[config.mk]
export PLATFORM = ihp-sg13g2
export DESIGN_NAME = release_sequencer_flat
export DESIGN_NICKNAME = d
export VERILOG_FILES = /design/src/rtl/release_sequencer_if.sv /design/src/rtl/release_sequencer.sv /design/src/flat_wrapper.sv
export SDC_FILE = /design/constraint.sdc
export NUM_CORES = 1
export LEC_CHECK = 0
export BUFFER_PORTS_ARGS = -buffer_cell sg13g2_buf_1
export CAP_MARGIN = 15
export CELL_PAD_IN_SITES_DETAIL_PLACEMENT = 2
export CELL_PAD_IN_SITES_GLOBAL_PLACEMENT = 2
export CORE_ASPECT_RATIO = 0.75
export CORE_MARGIN = 25
export CORE_UTILIZATION = 33
export CTS_BUF_LIST = sg13g2_buf_16
export DETAILED_ROUTE_END_ITERATION = 6
export GPL_ROUTABILITY_DRIVEN = 0
export GPL_TIMING_DRIVEN = 1
export PLACE_DENSITY_LB_ADDON = 0.2
export SLEW_MARGIN = 20
export SYNTH_ARGS = -nofsm -noshare
export SYNTH_HDL_FRONTEND = slang
export SYNTH_SLANG_ARGS = --single-unit
[constraint.sdc]
create_clock -name clk -period 1.65 [get_ports clk]
set_clock_uncertainty 0.15 [all_clocks]
set_input_delay 0.0825 -clock clk [delete_from_list [all_inputs] [get_ports clk]]
set_output_delay 0.0825 -clock clk [all_outputs]
set_load 0.05 [all_outputs]
[src/rtl/release_sequencer_if.sv]
// Bundle between release_sequencer and its lanes/upstream/downstream.
// slave is the sequencer side; master is the lane/driver side.
interface release_sequencer_if #(
   parameter int NUM_LANES = 4
);
   logic                 i_start;
   logic [NUM_LANES-1:0] i_lane_present;
   logic [NUM_LANES-1:0] i_lane_joined;
   logic [NUM_LANES-1:0] i_lane_last;
   logic                 i_out_ready;
   logic [31:0]          o_next;
   logic [NUM_LANES-1:0] o_release;
   logic [31:0]          o_window_limit;
   logic [31:0]          o_released_cnt;
   logic                 o_done;
   logic                 o_stall_err;
   logic                 o_dup_err;

   modport master (
      output i_start,
      output i_lane_present,
      output i_lane_joined,
      output i_lane_last,
      output i_out_ready,
      input  o_next,
      input  o_release,
      input  o_window_limit,
      input  o_released_cnt,
      input  o_done,
      input  o_stall_err,
      input  o_dup_err
   );

   modport slave (
      input  i_start,
      input  i_lane_present,
      input  i_lane_joined,
      input  i_lane_last,
      input  i_out_ready,
      output o_next,
      output o_release,
      output o_window_limit,
      output o_released_cnt,
      output o_done,
      output o_stall_err,
      output o_dup_err
   );
endinterface

[src/rtl/release_sequencer.sv]
// Central in-order release controller for store-and-release lanes.
// Owns the serial counter and issues one-hot single-cycle release pulses.
module release_sequencer #(
   parameter int NUM_LANES   = 4,
   parameter int MAX_NUM     = 2,
   parameter int STALL_LIMIT = 1024
) (
   input logic               clk,
   input logic               resetn,
   release_sequencer_if.slave bus
);

   typedef enum logic [1:0] {
      S_IDLE,
      S_RUN,
      S_BUBBLE,
      S_DONE
   } state_t;

   localparam logic [NUM_LANES-1:0] LANE_ONE =
      {{(NUM_LANES-1){1'b0}}, 1'b1};
   localparam logic [31:0] STALL_MAX = 32'(STALL_LIMIT);
   localparam logic [31:0] WIN       = 32'(MAX_NUM);

   state_t      r_state;
   logic [31:0] r_next;
   logic [31:0] r_cnt;
   logic [31:0] r_stall_cnt;
   logic        r_stall_err;
   logic        r_dup_err;

   state_t               w_state_nxt;
   logic [31:0]          w_next_nxt;
   logic [31:0]          w_cnt_nxt;
   logic [31:0]          w_stall_cnt_nxt;
   logic                 w_stall_err_nxt;
   logic                 w_dup_err_nxt;
   logic [NUM_LANES-1:0] w_release;

   logic [NUM_LANES-1:0] w_present;
   logic [NUM_LANES-1:0] w_sel;
   logic                 w_hit;
   logic                 w_multi;
   logic                 w_sel_joined;
   logic                 w_all_last;

   assign w_present    = bus.i_lane_present;
   assign w_hit        = |w_present;
   // isolate the lowest set bit: x & -x
   assign w_sel        = w_present & (~w_present + LANE_ONE);
   assign w_multi      = |(w_present & (w_present - LANE_ONE));
   assign w_sel_joined = |(w_sel & bus.i_lane_joined);
   assign w_all_last   = &bus.i_lane_last;

   always_ff @(posedge clk) begin
      if (!resetn) begin
         r_state     <= S_IDLE;
         r_next      <= '0;
         r_cnt       <= '0;
         r_stall_cnt <= '0;
         r_stall_err <= 1'b0;
         r_dup_err   <= 1'b0;
      end else begin
         r_state     <= w_state_nxt;
         r_next      <= w_next_nxt;
         r_cnt       <= w_cnt_nxt;
         r_stall_cnt <= w_stall_cnt_nxt;
         r_stall_err <= w_stall_err_nxt;
         r_dup_err   <= w_dup_err_nxt;
      end
   end

   always_comb begin
      w_state_nxt     = r_state;
      w_next_nxt      = r_next;
      w_cnt_nxt       = r_cnt;
      w_stall_cnt_nxt = r_stall_cnt;
      w_stall_err_nxt = r_stall_err;
      w_dup_err_nxt   = r_dup_err;
      w_release       = '0;
      unique case (r_state)
         S_IDLE, S_DONE: begin
            if (bus.i_start) begin
               w_state_nxt     = S_RUN;
               w_next_nxt      = '0;
               w_cnt_nxt       = '0;
               w_stall_cnt_nxt = '0;
               w_stall_err_nxt = 1'b0;
               w_dup_err_nxt   = 1'b0;
            end
         end
         S_RUN: begin
            if (w_multi) begin
               w_dup_err_nxt = 1'b1;
            end
            if (w_hit) begin
               // a dropped (non-joined) tuple needs no downstream slot
               if (!w_sel_joined || bus.i_out_ready) begin
                  w_release       = w_sel;
                  w_next_nxt      = r_next + 32'd1;
                  w_stall_cnt_nxt = '0;
                  w_state_nxt     = S_BUBBLE;
                  if (w_sel_joined) begin
                     w_cnt_nxt = r_cnt + 32'd1;
                  end
               end
            end else if (w_all_last) begin
               w_state_nxt = S_DONE;
            end else begin
               if (r_stall_cnt < STALL_MAX) begin
                  w_stall_cnt_nxt = r_stall_cnt + 32'd1;
               end
               if (r_stall_cnt + 32'd1 >= STALL_MAX) begin
                  w_stall_err_nxt = 1'b1;
               end
            end
         end
         S_BUBBLE: begin
            w_state_nxt = S_RUN;
         end
         default: begin
            w_state_nxt = S_IDLE;
         end
      endcase
      if (!resetn) begin
         w_release = '0;
      end
   end

   assign bus.o_next         = r_next;
   assign bus.o_release      = w_release;
   assign bus.o_window_limit = r_next + WIN;
   assign bus.o_released_cnt = r_cnt;
   assign bus.o_done         = (r_state == S_DONE);
   assign bus.o_stall_err    = r_stall_err;
   assign bus.o_dup_err      = r_dup_err;

endmodule

[src/flat_wrapper.sv]
// flat-port wrapper written by rule: the top's interface ports become plain ports
module release_sequencer_flat 
#(
   parameter int NUM_LANES   = 4,
   parameter int MAX_NUM     = 2,
   parameter int STALL_LIMIT = 1024
)
  (clk, resetn, bus_i_start, bus_i_lane_present, bus_i_lane_joined, bus_i_lane_last, bus_i_out_ready, bus_o_next, bus_o_release, bus_o_window_limit, bus_o_released_cnt, bus_o_done, bus_o_stall_err, bus_o_dup_err);
  release_sequencer_if #(.NUM_LANES(NUM_LANES)) bus_i ();
  input logic clk;
  input logic resetn;
  input wire logic [$bits(bus_i.i_start)-1:0] bus_i_start;
  input wire logic [$bits(bus_i.i_lane_present)-1:0] bus_i_lane_present;
  input wire logic [$bits(bus_i.i_lane_joined)-1:0] bus_i_lane_joined;
  input wire logic [$bits(bus_i.i_lane_last)-1:0] bus_i_lane_last;
  input wire logic [$bits(bus_i.i_out_ready)-1:0] bus_i_out_ready;
  output wire logic [$bits(bus_i.o_next)-1:0] bus_o_next;
  output wire logic [$bits(bus_i.o_release)-1:0] bus_o_release;
  output wire logic [$bits(bus_i.o_window_limit)-1:0] bus_o_window_limit;
  output wire logic [$bits(bus_i.o_released_cnt)-1:0] bus_o_released_cnt;
  output wire logic [$bits(bus_i.o_done)-1:0] bus_o_done;
  output wire logic [$bits(bus_i.o_stall_err)-1:0] bus_o_stall_err;
  output wire logic [$bits(bus_i.o_dup_err)-1:0] bus_o_dup_err;
  assign bus_i.i_start = bus_i_start;
  assign bus_i.i_lane_present = bus_i_lane_present;
  assign bus_i.i_lane_joined = bus_i_lane_joined;
  assign bus_i.i_lane_last = bus_i_lane_last;
  assign bus_i.i_out_ready = bus_i_out_ready;
  assign bus_o_next = bus_i.o_next;
  assign bus_o_release = bus_i.o_release;
  assign bus_o_window_limit = bus_i.o_window_limit;
  assign bus_o_released_cnt = bus_i.o_released_cnt;
  assign bus_o_done = bus_i.o_done;
  assign bus_o_stall_err = bus_i.o_stall_err;
  assign bus_o_dup_err = bus_i.o_dup_err;
  release_sequencer #(.NUM_LANES(NUM_LANES), .MAX_NUM(MAX_NUM), .STALL_LIMIT(STALL_LIMIT)) u_core (.clk(clk), .resetn(resetn), .bus(bus_i));
endmodule
Word-level counts from Yosys, hierarchy flattened
Index checks and enable logic that the tools add are counted.

Multiplexer cells: 29. $lt $le $gt $ge: 2. $add $sub $neg: 6. Equality and inequality tests: 15. Reduce and logical (&&, ||, !) cells: 15. Bitwise logic cells: 4.

Operators with widths (count): 32-bit 2-to-1 mux (10); 32-bit one-hot mux with 2 select lines (3); 32-bit by 1-bit adder with 32-bit output, second input constant (3); 32-bit by 2-bit adder with 32-bit output, second input constant (1); 32-bit by 11-bit >= comparator with 1-bit output, second input constant (1); 32-bit by 11-bit less-than comparator with 1-bit output, second input constant (1); 4-bit 2-to-1 mux (4); 5-bit AND reduction (3); 4-bit bitwise AND (3); 4-bit OR reduction (3); 2-bit by 1-bit != test with 1-bit output, second input constant (5); 2-bit 2-to-1 mux (4); 4-bit AND reduction (2); 2-bit != test, second input constant (3); 3-bit by 1-bit != test with 1-bit output, second input constant (2); 2-bit one-hot mux with 3 select lines (1); 3-bit AND reduction (2); 1-bit 2-to-1 mux (5); 4-bit by 1-bit adder with 4-bit output, second input constant (1); 2-bit equality test, second input constant (2); 4-bit NOT (1); 1-bit one-hot mux with 2 select lines (2); 4-bit by 1-bit subtractor with 4-bit output, second input constant (1); 3-bit by 2-bit != test with 1-bit output, second input constant (1); 7 further kinds (7).

Output and inout bits: 103. Bits of input ports: 16. Register bits after elaboration: 100. Logic and storage cells: 77.

Depth between registers and ports, before layout
Gate-level depths: netlist of the first run.

Word-level depth: 11. Mapped depth: 10. Gate-level depth less buffers: 6.

Least setup slack after synthesis of the first run
No wires, ideal clock.

Kind: flip-flop to output port. Start point: reg u_core.r_next[3], in the netlist u_core.bus.o_next[3]. End point: out bus_o_window_limit[31]. Data required time: 1.417 ns. Data arrival time: 1.784 ns. Stages on the path, launching flop included: 11. Buffers on the path: 4. Setup slack: -0.366 ns. Cells stage by stage: dfrbpq_1 -> buf_8 -> and4_1 -> buf_8 -> and4_1 -> buf_8 -> and4_2 -> buf_2 -> and3_1 -> nand2_1 -> xnor2_1.

Longest elaborated chain between the ends: 1.

RTL lines: from (decl) (RTL line release_sequencer.sv:26) `logic [31:0] r_next;`; from (signal assigned) (RTL line release_sequencer.sv:65) `r_next <= w_next_nxt;`; 32-bit by 2-bit adder with 32-bit output (RTL line release_sequencer.sv:132) `assign bus.o_window_limit = r_next + WIN;`; to (decl) (RTL line flat_wrapper.sv:19) `output wire logic [$bits(bus_i.o_window_limit)-1:0] bus_o_window_limit;`.

No other way between the ends.

Worst setup path in the final report of the first run
Start point: reg u_core.r_next[8], in the netlist u_core.bus.o_next[8]. End point: out bus_o_window_limit[16].

Same word-level chain as after synthesis.

==> results of run 1 <==
[what timing repair did]
| item | CTS | global route |
|---|---|---|
| setup endpoints to repair | 28 | 97 |
| endpoints found under the hold margin | 2 | 0 |
| pin swaps | 17 | 24 |
| setup buffers | 35 | 29 |
| hold buffers | 3 | 0 |
| gates cloned | 0 | 0 |
| gates resized for setup | 24 | 37 |
[worst max-delay path, cell delays in order (launching register included)]
cell	delay [ns]
sg13g2_dfrbpq_2	0.19
sg13g2_and4_2	0.19
sg13g2_and4_2	0.21
sg13g2_buf_2	0.10
sg13g2_and3_2	0.17
sg13g2_nand3_1	0.12
sg13g2_xnor2_1	0.17
sg13g2_buf_8	0.13
[cell type report]
cell class	count	share of cell area, %
Inverter	27	1.083
Clock inverter	15	0.5733
Timing Repair Buffer	269	17.59
Clock buffer	17	5.415
Tie cell	100	5.096
Sequential cell	100	34.51
Multi-Input combinational cell	480	35.72
[power by group through the flow]
stage | Combinational, W | Clock (W) | Sequential [W]
final | 0.000314 | 0.00232 | 0.00331
after global routing | 0.000353 | 0.00245 | 0.00331
after CTS | 0.000303 | 0.00236 | 0.00331
after detailed placement | 0.000293 | 0 | 0.00334
after global placement | 0.000282 | 0 | 0.00334
after floorplan | 0.000194 | 0 | 0.00334
[registers in the layout, indices dropped and copies added, names as in the netlist]
| register | count |
|---|---|
| u_core.bus.o_released_cnt | 32 |
| u_core.bus.o_stall_err | 1 |
| u_core.r_stall_cnt | 32 |
| u_core.r_state | 2 |
| u_core.bus.o_dup_err | 1 |
| u_core.bus.o_next | 32 |
[per-stage QoR]
stage	std cells	power, W
2_1_floorplan	764	0.003537
3_3_place_gp	915	0.003621
3_5_place_dp	915	0.003633
4_1_cts	984	0.005971
5_1_grt	1008	0.006117
6_report	1008	0.005949
[logic make-up after synthesis]
kind of cell,after synthesis
AND/OR/NAND/NOR,294
AO/OA/AOI/OAI,144
flip-flops,100
buffers and inverters,84
XOR/XNOR,38
multiplexers,4
other,1
[how the worst min path moves through the flow]
stage / cells past startpoint / to
after floorplan: 2 / u_core.bus.o_next[0]
after global placement: 1 / u_core.r_stall_cnt[26]
after detailed placement: 1 / u_core.r_stall_cnt[31]
after CTS: 5 / u_core.bus.o_dup_err
after global routing: 5 / u_core.bus.o_dup_err
final: 5 / u_core.bus.o_dup_err
[layer usage]
metal | vias to the layer above | wire length [um]
Metal1 | 2991 | -
Metal5 | - | 0
Metal2 | 2624 | 16200
Metal3 | 59 | 12520
Metal4 | 0 | 275
[layout by cell type (no fill, tap or decap), types with 8 or more instances in the layout]
master | Yosys | layout
sg13g2_and3_1 | 13 | 10
sg13g2_and2_1 | 37 | 36
sg13g2_dfrbpq_1 | 100 | 91
sg13g2_buf_16 | 0 | 17
sg13g2_nand2_1 | 47 | 37
sg13g2_nand4_1 | 23 | 23
sg13g2_xnor2_1 | 31 | 31
sg13g2_buf_8 | 14 | 26
sg13g2_nand2_2 | 0 | 10
sg13g2_tiehi | 1 | 100
sg13g2_inv_1 | 25 | 40
sg13g2_nand3b_1 | 20 | 20
sg13g2_nand2b_1 | 11 | 10
sg13g2_buf_2 | 18 | 28
sg13g2_nor4_2 | 1 | 8
sg13g2_nand3_1 | 32 | 32
sg13g2_buf_1 | 17 | 205
sg13g2_dfrbpq_2 | 0 | 9
sg13g2_or3_1 | 29 | 29
sg13g2_o21ai_1 | 61 | 61
sg13g2_a21oi_1 | 64 | 62
sg13g2_and4_1 | 11 | 9
sg13g2_nor2_1 | 36 | 32
==> reports/metrics.yaml, run 1 <==
p_sw_share_pct: 17.39
violations: "fanout limit, setup timing"
wire_length_of_the_first_global_routing_pass_um: 43640
grt_use_total_pct: 7.109
first_pass_iters: 4
grt_setup_unrepaired: "true"
fin_hold_ws_ns: 0.07781
reg_to_reg_endpoint: "u_core.bus.o_next[15]"
tritoncts.num_buffers: 17
max_fanout_violation_count: 1
layout-drive-gt1-share_pct: 13.00
multiInputGateArea_sq_um: 5088
cts_root_buf: "sg13g2_buf_16"
fin_ws_ns: -0.08850
pre_cts_ws_ns: -0.07482
synth_area_sq_um: 10720
tritoncts: "done"
synth.ff_latch_count: 100
post_synthesis_compound_gate_area_fraction_pct: 12.84
drt_iter0_markers: 256
worst_r2r_startpoint: "u_core.bus.o_next[8]"
critical_path_required_ns: 1.42
ctsHtreeMaxLevel: 4
intPower_w: 0.004913
ir_worst_vdd_v: 0.008078
place_hpwl_um: 22310
num-nets-final: 1011
yosys.area.top_type_share_pct: 45.69
worst_hold_startpoint: "bus_i_lane_present[3]"
synthXorXnorAreaFrac_pct: 5.145
timing.reg2reg.setup_slack_ns: -0.05
critPathCaptureType: "output port"
cells_after_synthesis: 665
detail-route-antenna-nets: 0
worstSetupStartpointType: "flop"
cp_max_fo: 5
grt_start_max_net_pins: 17
timing_worst_setup_path_type: "flop to output port"
fillerInstances: 2082
final_max_slew_viol_count: 0
io_buffers: 118
register_area_sq_um: 4915
max-cap-violations: 0
coreArea_sq_um: 31350
worst_slew_pin_slew_ns: 0.3493
drc: 0
drt_wl_total_um: 29000
first_global_vias: 6176
die_h_um: 206.1
dr_total_vias: 5674
global_route.usage.metal3_pct: 11.34
timing.fmax_mhz: 575.2
cts_max_path_buffers: 2
p_sw_w: 0.001034
static-leakage-power_nw: 1123
synthTopCellsByCount: "100 x sg13g2_dfrbpq_1, 64 x sg13g2_a21oi_1, 61 x sg13g2_o21ai_1, 47 x sg13g2_nand2_1, 37 x sg13g2_and2_1"
post_drt_via_cell_ratio: 5.629
synth_most_common_cell: "sg13g2_dfrbpq_1"
tritoncts_num_sinks: 100
ys_seq_area_share_pct: 45.69
power.combinational.fraction_pct: 5.3
yosys-mux-area-fraction_pct: 0.6769
initial_utilization_pct: 34.20
final.setup.tns_ns: -0.5981
final.min_clock_period_ns: 1.739
pin_count: 119
setup-violations-final: 12
largest_family_of_logic_cells_by_synthesized_area: "simple AND/OR/NAND/NOR gates"
final_core_utilization_pct: 45.42
initial_antenna_violation_count: 0
clk_pin_slew_worst_paths_ns: 0.03
overflow: 0
avgRoutedWirePerCell_um: 28.76
finalHoldViolations: 0
clk-insertion-delay-late_ns: 0.22
critPathArrivalTime_ns: 1.51
die_width_um: 258.1
areaGrowthSynthToFinish_pct: 32.83
row_count: 40
pwr-share-clk_pct: 39.0
power_frac_seq_pct: 55.7
dpl_cell_area_sq_um: 12660
status: "finished with violations"
antenna_cells_inserted: 0
synth-simple-area-share_pct: 27.30
post-route-period-util_pct: 105.4
worstHoldPathType: "input pin to flop"
worst_setup_path_startpoint: "u_core.bus.o_next[8]"
postSynth.topFlopCell: "sg13g2_dfrbpq_1"
globalRoutemetal4Util_pct: 0
stdcell_area_sq_um: 14240
num_tapcells: 0
critPathCapture: "bus_o_window_limit[16]"
grt_most_used_layer: "Metal2"
cellPowerDensity_nw_per_um2: 417.7
grt_util_metal2_pct: 17.74
worstRegToRegCells: 10
die_area_sq_um: 53200
synth.largest_area_cell: "sg13g2_dfrbpq_1"
syn_area_per_cell_sq_um: 16.12
synth.area.top_cells: "sg13g2_dfrbpq_1 46%, sg13g2_a21oi_1 5.4%, sg13g2_o21ai_1 5.2%"
synth.lib_cells_used.distinct: 37
yosysWarnings: 1
slew_headroom_pct: 86.07
Note: power is estimated with default switching activity, not from simulation.
==> inputs of run 2 (changes only) <==
- CAP_MARGIN: 15 -> 20
- CELL_PAD_IN_SITES_DETAIL_PLACEMENT: 2 -> 0
- CELL_PAD_IN_SITES_GLOBAL_PLACEMENT: 2 -> 1
- CORE_UTILIZATION: 33 -> 45
- clock period: 1.65 -> 1.7 ns (I/O delays scaled with it)
==> run 2 against run 1 <==
Against the previous run:
- core utilization rose by 15 points
- critical endpoint is now bus_o_window_limit[29]
- setup slack improved by 0.042 ns
- sequential power is 3% lower
- critical path depth up 1
- the flow still finishes with violations (fanout limit, setup timing)
- largest cell class unchanged
- clock power is 5% lower
- total power shrank 4.4%
- final area fell by 2.8%
==> reports/metrics.yaml, run 2 (same netlist as run 1, synthesis figures left out) <==
status: "finished with violations"
die_width_um: 228.2
wire_length_of_the_first_global_routing_pass_um: 36660
die_area_sq_um: 41920
ctsHtreeMaxLevel: 4
layout-drive-gt1-share_pct: 11.25
metal2_length_um: 12890
cts_max_path_buffers: 2
violations: "fanout limit, setup timing"
pre_cts_ws_ns: 0.05640
tritoncts: "done"
timing.critical_path.cells: "and4_2, and4_2, and4_2, buf_1, buf_8, nand2_2, xnor2_1, buf_8"
tritoncts_num_sinks: 100
finalHoldViolations: 0
stdcell_area_sq_um: 13850
fin_ws_ns: -0.04661
post-route-period-util_pct: 102.7
critPathArrivalTime_ns: 1.51
crit_path_frequent_cell: "sg13g2_and4_2"
antenna_cells_inserted: 0
worstHoldPathType: "input pin to flop"
final-instance-count-excl-fill: 969
critPathCaptureType: "output port"
drt_wl_total_um: 23930
clk_pin_slew_worst_paths_ns: 0.03
critical_path_required_ns: 1.46
drt_iter0_markers: 339
avgRoutedWirePerCell_um: 24.70
layout_commonest_cell: "sg13g2_buf_1"
metal4WireLength_um: 651
clk-insertion-delay-late_ns: 0.22
max_fanout_violation_count: 1
cellPowerDensity_nw_per_um2: 410.7
worst_slew_pin_slew_ns: 0.3144
dpl_cell_area_sq_um: 12460
dr_total_vias: 5570
num-nets-final: 975
cpPeakStageDelay_ns: 0.22
static-leakage-power_nw: 633.9
drc: 0
timing.fmax_mhz: 572.5
die_h_um: 183.7
overflow: 0
areaGrowthSynthToFinish_pct: 29.18
num_tapcells: 0
setup-violations-final: 4
final_max_slew_viol_count: 0
first_global_vias: 5478
detail-route-antenna-nets: 0
slew_headroom_pct: 87.46
final_cell_mix: "183 x sg13g2_buf_1, 100 x sg13g2_tiehi, 90 x sg13g2_dfrbpq_1, 63 x sg13g2_a21oi_1, 61 x sg13g2_o21ai_1"
worstSetupStartpointType: "flop"
final_core_utilization_pct: 60.68
grt_use_total_pct: 7.503
tritoncts.num_buffers: 17
initial_antenna_violation_count: 0
post_drt_via_cell_ratio: 5.748
place_hpwl_um: 18760
row_count: 34
final.min_clock_period_ns: 1.747
cp_max_fo: 6
io_buffers: 118
grt_setup_unrepaired: "true"
initial_utilization_pct: 46.97
ir_worst_vdd_v: 0.003937
cts_root_buf: "sg13g2_buf_16"
critical_path.slowest_cell: "sg13g2_and4_2"
grt_start_max_net_pins: 17
timing_worst_setup_path_type: "flop to output port"
wl_metal3_um: 10360
timing.reg2reg.setup_slack_ns: 0.10
coreArea_sq_um: 22830
max-cap-violations: 0
pin_count: 119
first_pass_iters: 5
fin_hold_ws_ns: 0.06476
dp.cells: 894
[run 2: cell types whose count changed in the layout (fill, tap and decap cells not counted), sizes merged]
| cell | change |
|---|---|
| buf | -35 |
| dlygate4sd3 | -1 |
| inv | -3 |
[run 2: worst max-delay path, delay by kind of cell, from the launching register on]
kind | cells | cell delay, ns
flip-flops | 1 | 0.18
AND/OR/NAND/NOR | 4 | 0.69
buffers and inverters | 3 | 0.30
XOR/XNOR | 1 | 0.12
[run 2: worst paths after layout]
path	startpoint	end	cells past startpoint
hold reg to reg	u_core.r_stall_cnt[29]	u_core.r_stall_cnt[29]	1
setup reg to reg	u_core.r_state[1]	u_core.bus.o_next[5]	7
hold / removal	bus_i_out_ready	u_core.bus.o_released_cnt[0]	4
setup / recovery	u_core.bus.o_next[8]	bus_o_window_limit[29]	8
[run 2: through the flow]
stage          TNS (ns)  total power (W)
2_1_floorplan   -0.7489         0.003433
3_3_place_gp          0         0.003494
3_5_place_dp          0         0.003501
4_1_cts         -0.2338         0.005706
5_1_grt          -1.000         0.005838
6_report       -0.08172         0.005688
[run 2: report_power, final]
part           switching (W)  internal [W]
Clock               0.000731       0.00146
Sequential         0.0000107       0.00320
Combinational       0.000194     0.0000834
[run 2: per-layer routing]
layer	track usage [%]	vias to the layer above	share of wire, %
Metal5	0	-	0.12
Metal1	-	2903	-
Metal2	18.85	2502	54
Metal4	0	2	2.7
Metal3	11.89	163	43
[run 2: timing repair]
item	in CTS	in global routing
hold endpoints to repair	3	0
hold buffers	2	0
setup endpoints to repair	20	80
pin swaps	6	31
gates resized for setup	10	34
setup buffers	13	33
[run 2: cell type report]
type | instances | area, sq um
clock buffer | 17 | 771.1
tie | 100 | 725.8
fill | 1245 | 8976
sequential | 100 | 4917
timing repair buffer | 233 | 2208
inverter | 27 | 154.2
multi-input combinational | 480 | 5008
clock inverter | 12 | 65.32
==> inputs of run 3 (changes only) <==
- CORE_ASPECT_RATIO: 0.75 -> not set
==> run 3 against run 2 <==
Against the previous run:
- the run still ends with fanout limit, setup timing unresolved
- wire length decreased by 2.7%
- first-iteration DRC count decreased by 2.4%
- setup slack got worse by 0.0080 ns
- total power decreased by 0.22%
- critical endpoint is now bus_o_window_limit[17]
==> reports/metrics.yaml, run 3 (same netlist as run 1, synthesis figures left out) <==
status: "finished with violations"
violations: "fanout limit, setup timing"
post_layout_power_w: 0.005675
areaGrowthSynthToFinish_pct: 30.24
cts_max_path_buffers: 2
pin_count: 119
initial_utilization_pct: 46.16
wl_metal3_um: 10460
layout-drive-gt1-share_pct: 10.76
tritoncts: "done"
max_fanout_violation_count: 1
io_buffers: 118
first_pass_iters: 4
ctsHtreeMaxLevel: 4
critPathCaptureType: "output port"
die_area_sq_um: 41760
stdcell_area_sq_um: 13960
critPathArrivalTime_ns: 1.52
overflow: 0
multiInputGateArea_sq_um: 5013
finalHoldViolations: 0
timing.hold.worst_endpoint: "u_core.bus.o_dup_err"
wire_length_of_the_first_global_routing_pass_um: 35790
timing_worst_setup_path_type: "flop to output port"
num-nets-final: 997
tritoncts.num_buffers: 17
timing.reg2reg.setup_slack_ns: 0.02
post_drt_via_cell_ratio: 5.541
max-cap-violations: 0
static-leakage-power_nw: 651.0
cellPowerDensity_nw_per_um2: 406.4
grt_setup_unrepaired: "true"
tritoncts_num_sinks: 100
die_h_um: 204.4
worst_r2r_startpoint: "u_core.bus.o_next[18]"
reg_to_reg_endpoint: "u_core.bus.o_next[24]"
worstRegToRegCells: 14
detail-route-antenna-nets: 0
metal4WireLength_um: 622
dpl_cell_area_sq_um: 12410
fin_hold_ws_ns: 0.03387
clk_pin_slew_worst_paths_ns: 0.03
timing.fmax_mhz: 569.9
fillerInstances: 1281
first_global_vias: 5534
final_cell_mix: "209 x sg13g2_buf_1, 100 x sg13g2_tiehi, 90 x sg13g2_dfrbpq_1, 63 x sg13g2_a21oi_1, 61 x sg13g2_o21ai_1"
critical_path_required_ns: 1.46
antenna_cells_inserted: 0
slew_headroom_pct: 87.40
grt_use_total_pct: 7.336
place_hpwl_um: 17970
num_tapcells: 0
clk-insertion-delay-late_ns: 0.22
row_count: 40
dr_total_vias: 5508
initial_antenna_violation_count: 0
register_area_sq_um: 4917
worstSetupStartpointType: "flop"
drt_iter0_markers: 331
die_width_um: 204.4
cts_root_buf: "sg13g2_buf_16"
fin_ws_ns: -0.05462
drc: 0
worst_slew_pin_slew_ns: 0.3159
final_max_slew_viol_count: 0
drt_wl_total_um: 23290
worst_hold_startpoint: "bus_i_lane_present[3]"
ir_worst_vdd_v: 0.008531
worstHoldPathType: "input pin to flop"
avgRoutedWirePerCell_um: 23.43
post-route-period-util_pct: 103.2
hold-path-cell-count: 5
coreArea_sq_um: 23220
final.min_clock_period_ns: 1.755
cp_max_fo: 4
metal2_length_um: 12210
setup-violations-final: 10
layout_commonest_cell: "sg13g2_buf_1"
grt_start_max_net_pins: 17
[run 3: how the worst max path moves through the flow]
stage	start	slack [ns]	endpoint	depth (start not counted)
floorplan	u_core.bus.o_next[1]	-0.19	bus_o_window_limit[31]	10
global placement	bus_i_lane_present[0]	0.01	u_core.bus.o_released_cnt[3]	8
detailed placement	bus_i_lane_present[0]	-0.05	u_core.bus.o_released_cnt[3]	8
CTS	u_core.bus.o_next[3]	-0.06	bus_o_window_limit[31]	7
global route	u_core.bus.o_next[10]	-0.16	bus_o_window_limit[30]	6
finish	u_core.bus.o_next[8]	-0.05	bus_o_window_limit[17]	9
[run 3: report_power, final]
part | internal, W | switching [W]
combinational | 0.0000765 | 0.000194
clock | 0.00147 | 0.000722
sequential | 0.00320 | 0.00000871
total | 0.00475 | 0.000925
[run 3: critical path, cell delays in order, from the launching register on]
cell and delay (ns):
sg13g2_dfrbpq_2 0.18, sg13g2_and4_2 0.20, sg13g2_and4_2 0.24, sg13g2_buf_8 0.10
sg13g2_and3_2 0.15, sg13g2_buf_2 0.09, sg13g2_buf_8 0.07, sg13g2_nand2_2 0.05
sg13g2_xnor2_1 0.12, sg13g2_buf_8 0.12
[run 3: through the flow]
| step | util (%) | TNS (ns) | cells | setup slack [ns] |
|---|---|---|---|---|
| 6_report | 60.12 | -0.3010 | 994 | -0.05462 |
| 5_1_grt | 60.12 | -1.820 | 994 | -0.1605 |
| 4_1_cts | 58.29 | -0.2586 | 955 | -0.05707 |
| 3_5_place_dp | 53.45 | -0.5626 | 894 | -0.04956 |
| 3_3_place_gp | 53.45 | 0 | 894 | 0.01210 |
| 2_1_floorplan | - | -0.7489 | 764 | -0.1911 |
[run 3: routing by layer]
metal | part of all wire [%] | GRT usage (%) | vias up
Metal1 | - | - | 2947
Metal5 | 0 | 0 | -
Metal4 | 2.7 | 0.1158 | 0
Metal3 | 45 | 11.95 | 118
Metal2 | 52 | 17.91 | 2443
[run 3: cell type report]
class	count	area share, %
Inverter	27	1.104
Clock buffer	17	5.522
Timing Repair Buffer	255	16.48
Clock inverter	15	0.5847
Sequential cell	100	35.21
Tie cell	100	5.198
Multi-Input combinational cell	480	35.90
[run 3: what timing repair did]
| item | CTS | global route |
|---|---|---|
| hold endpoints to repair | 2 | 0 |
| setup buffers | 28 | 42 |
| hold buffers | 1 | 0 |
| resized for setup | 18 | 31 |
| pin swaps | 11 | 25 |
| endpoints found under the setup margin | 31 | 81 |
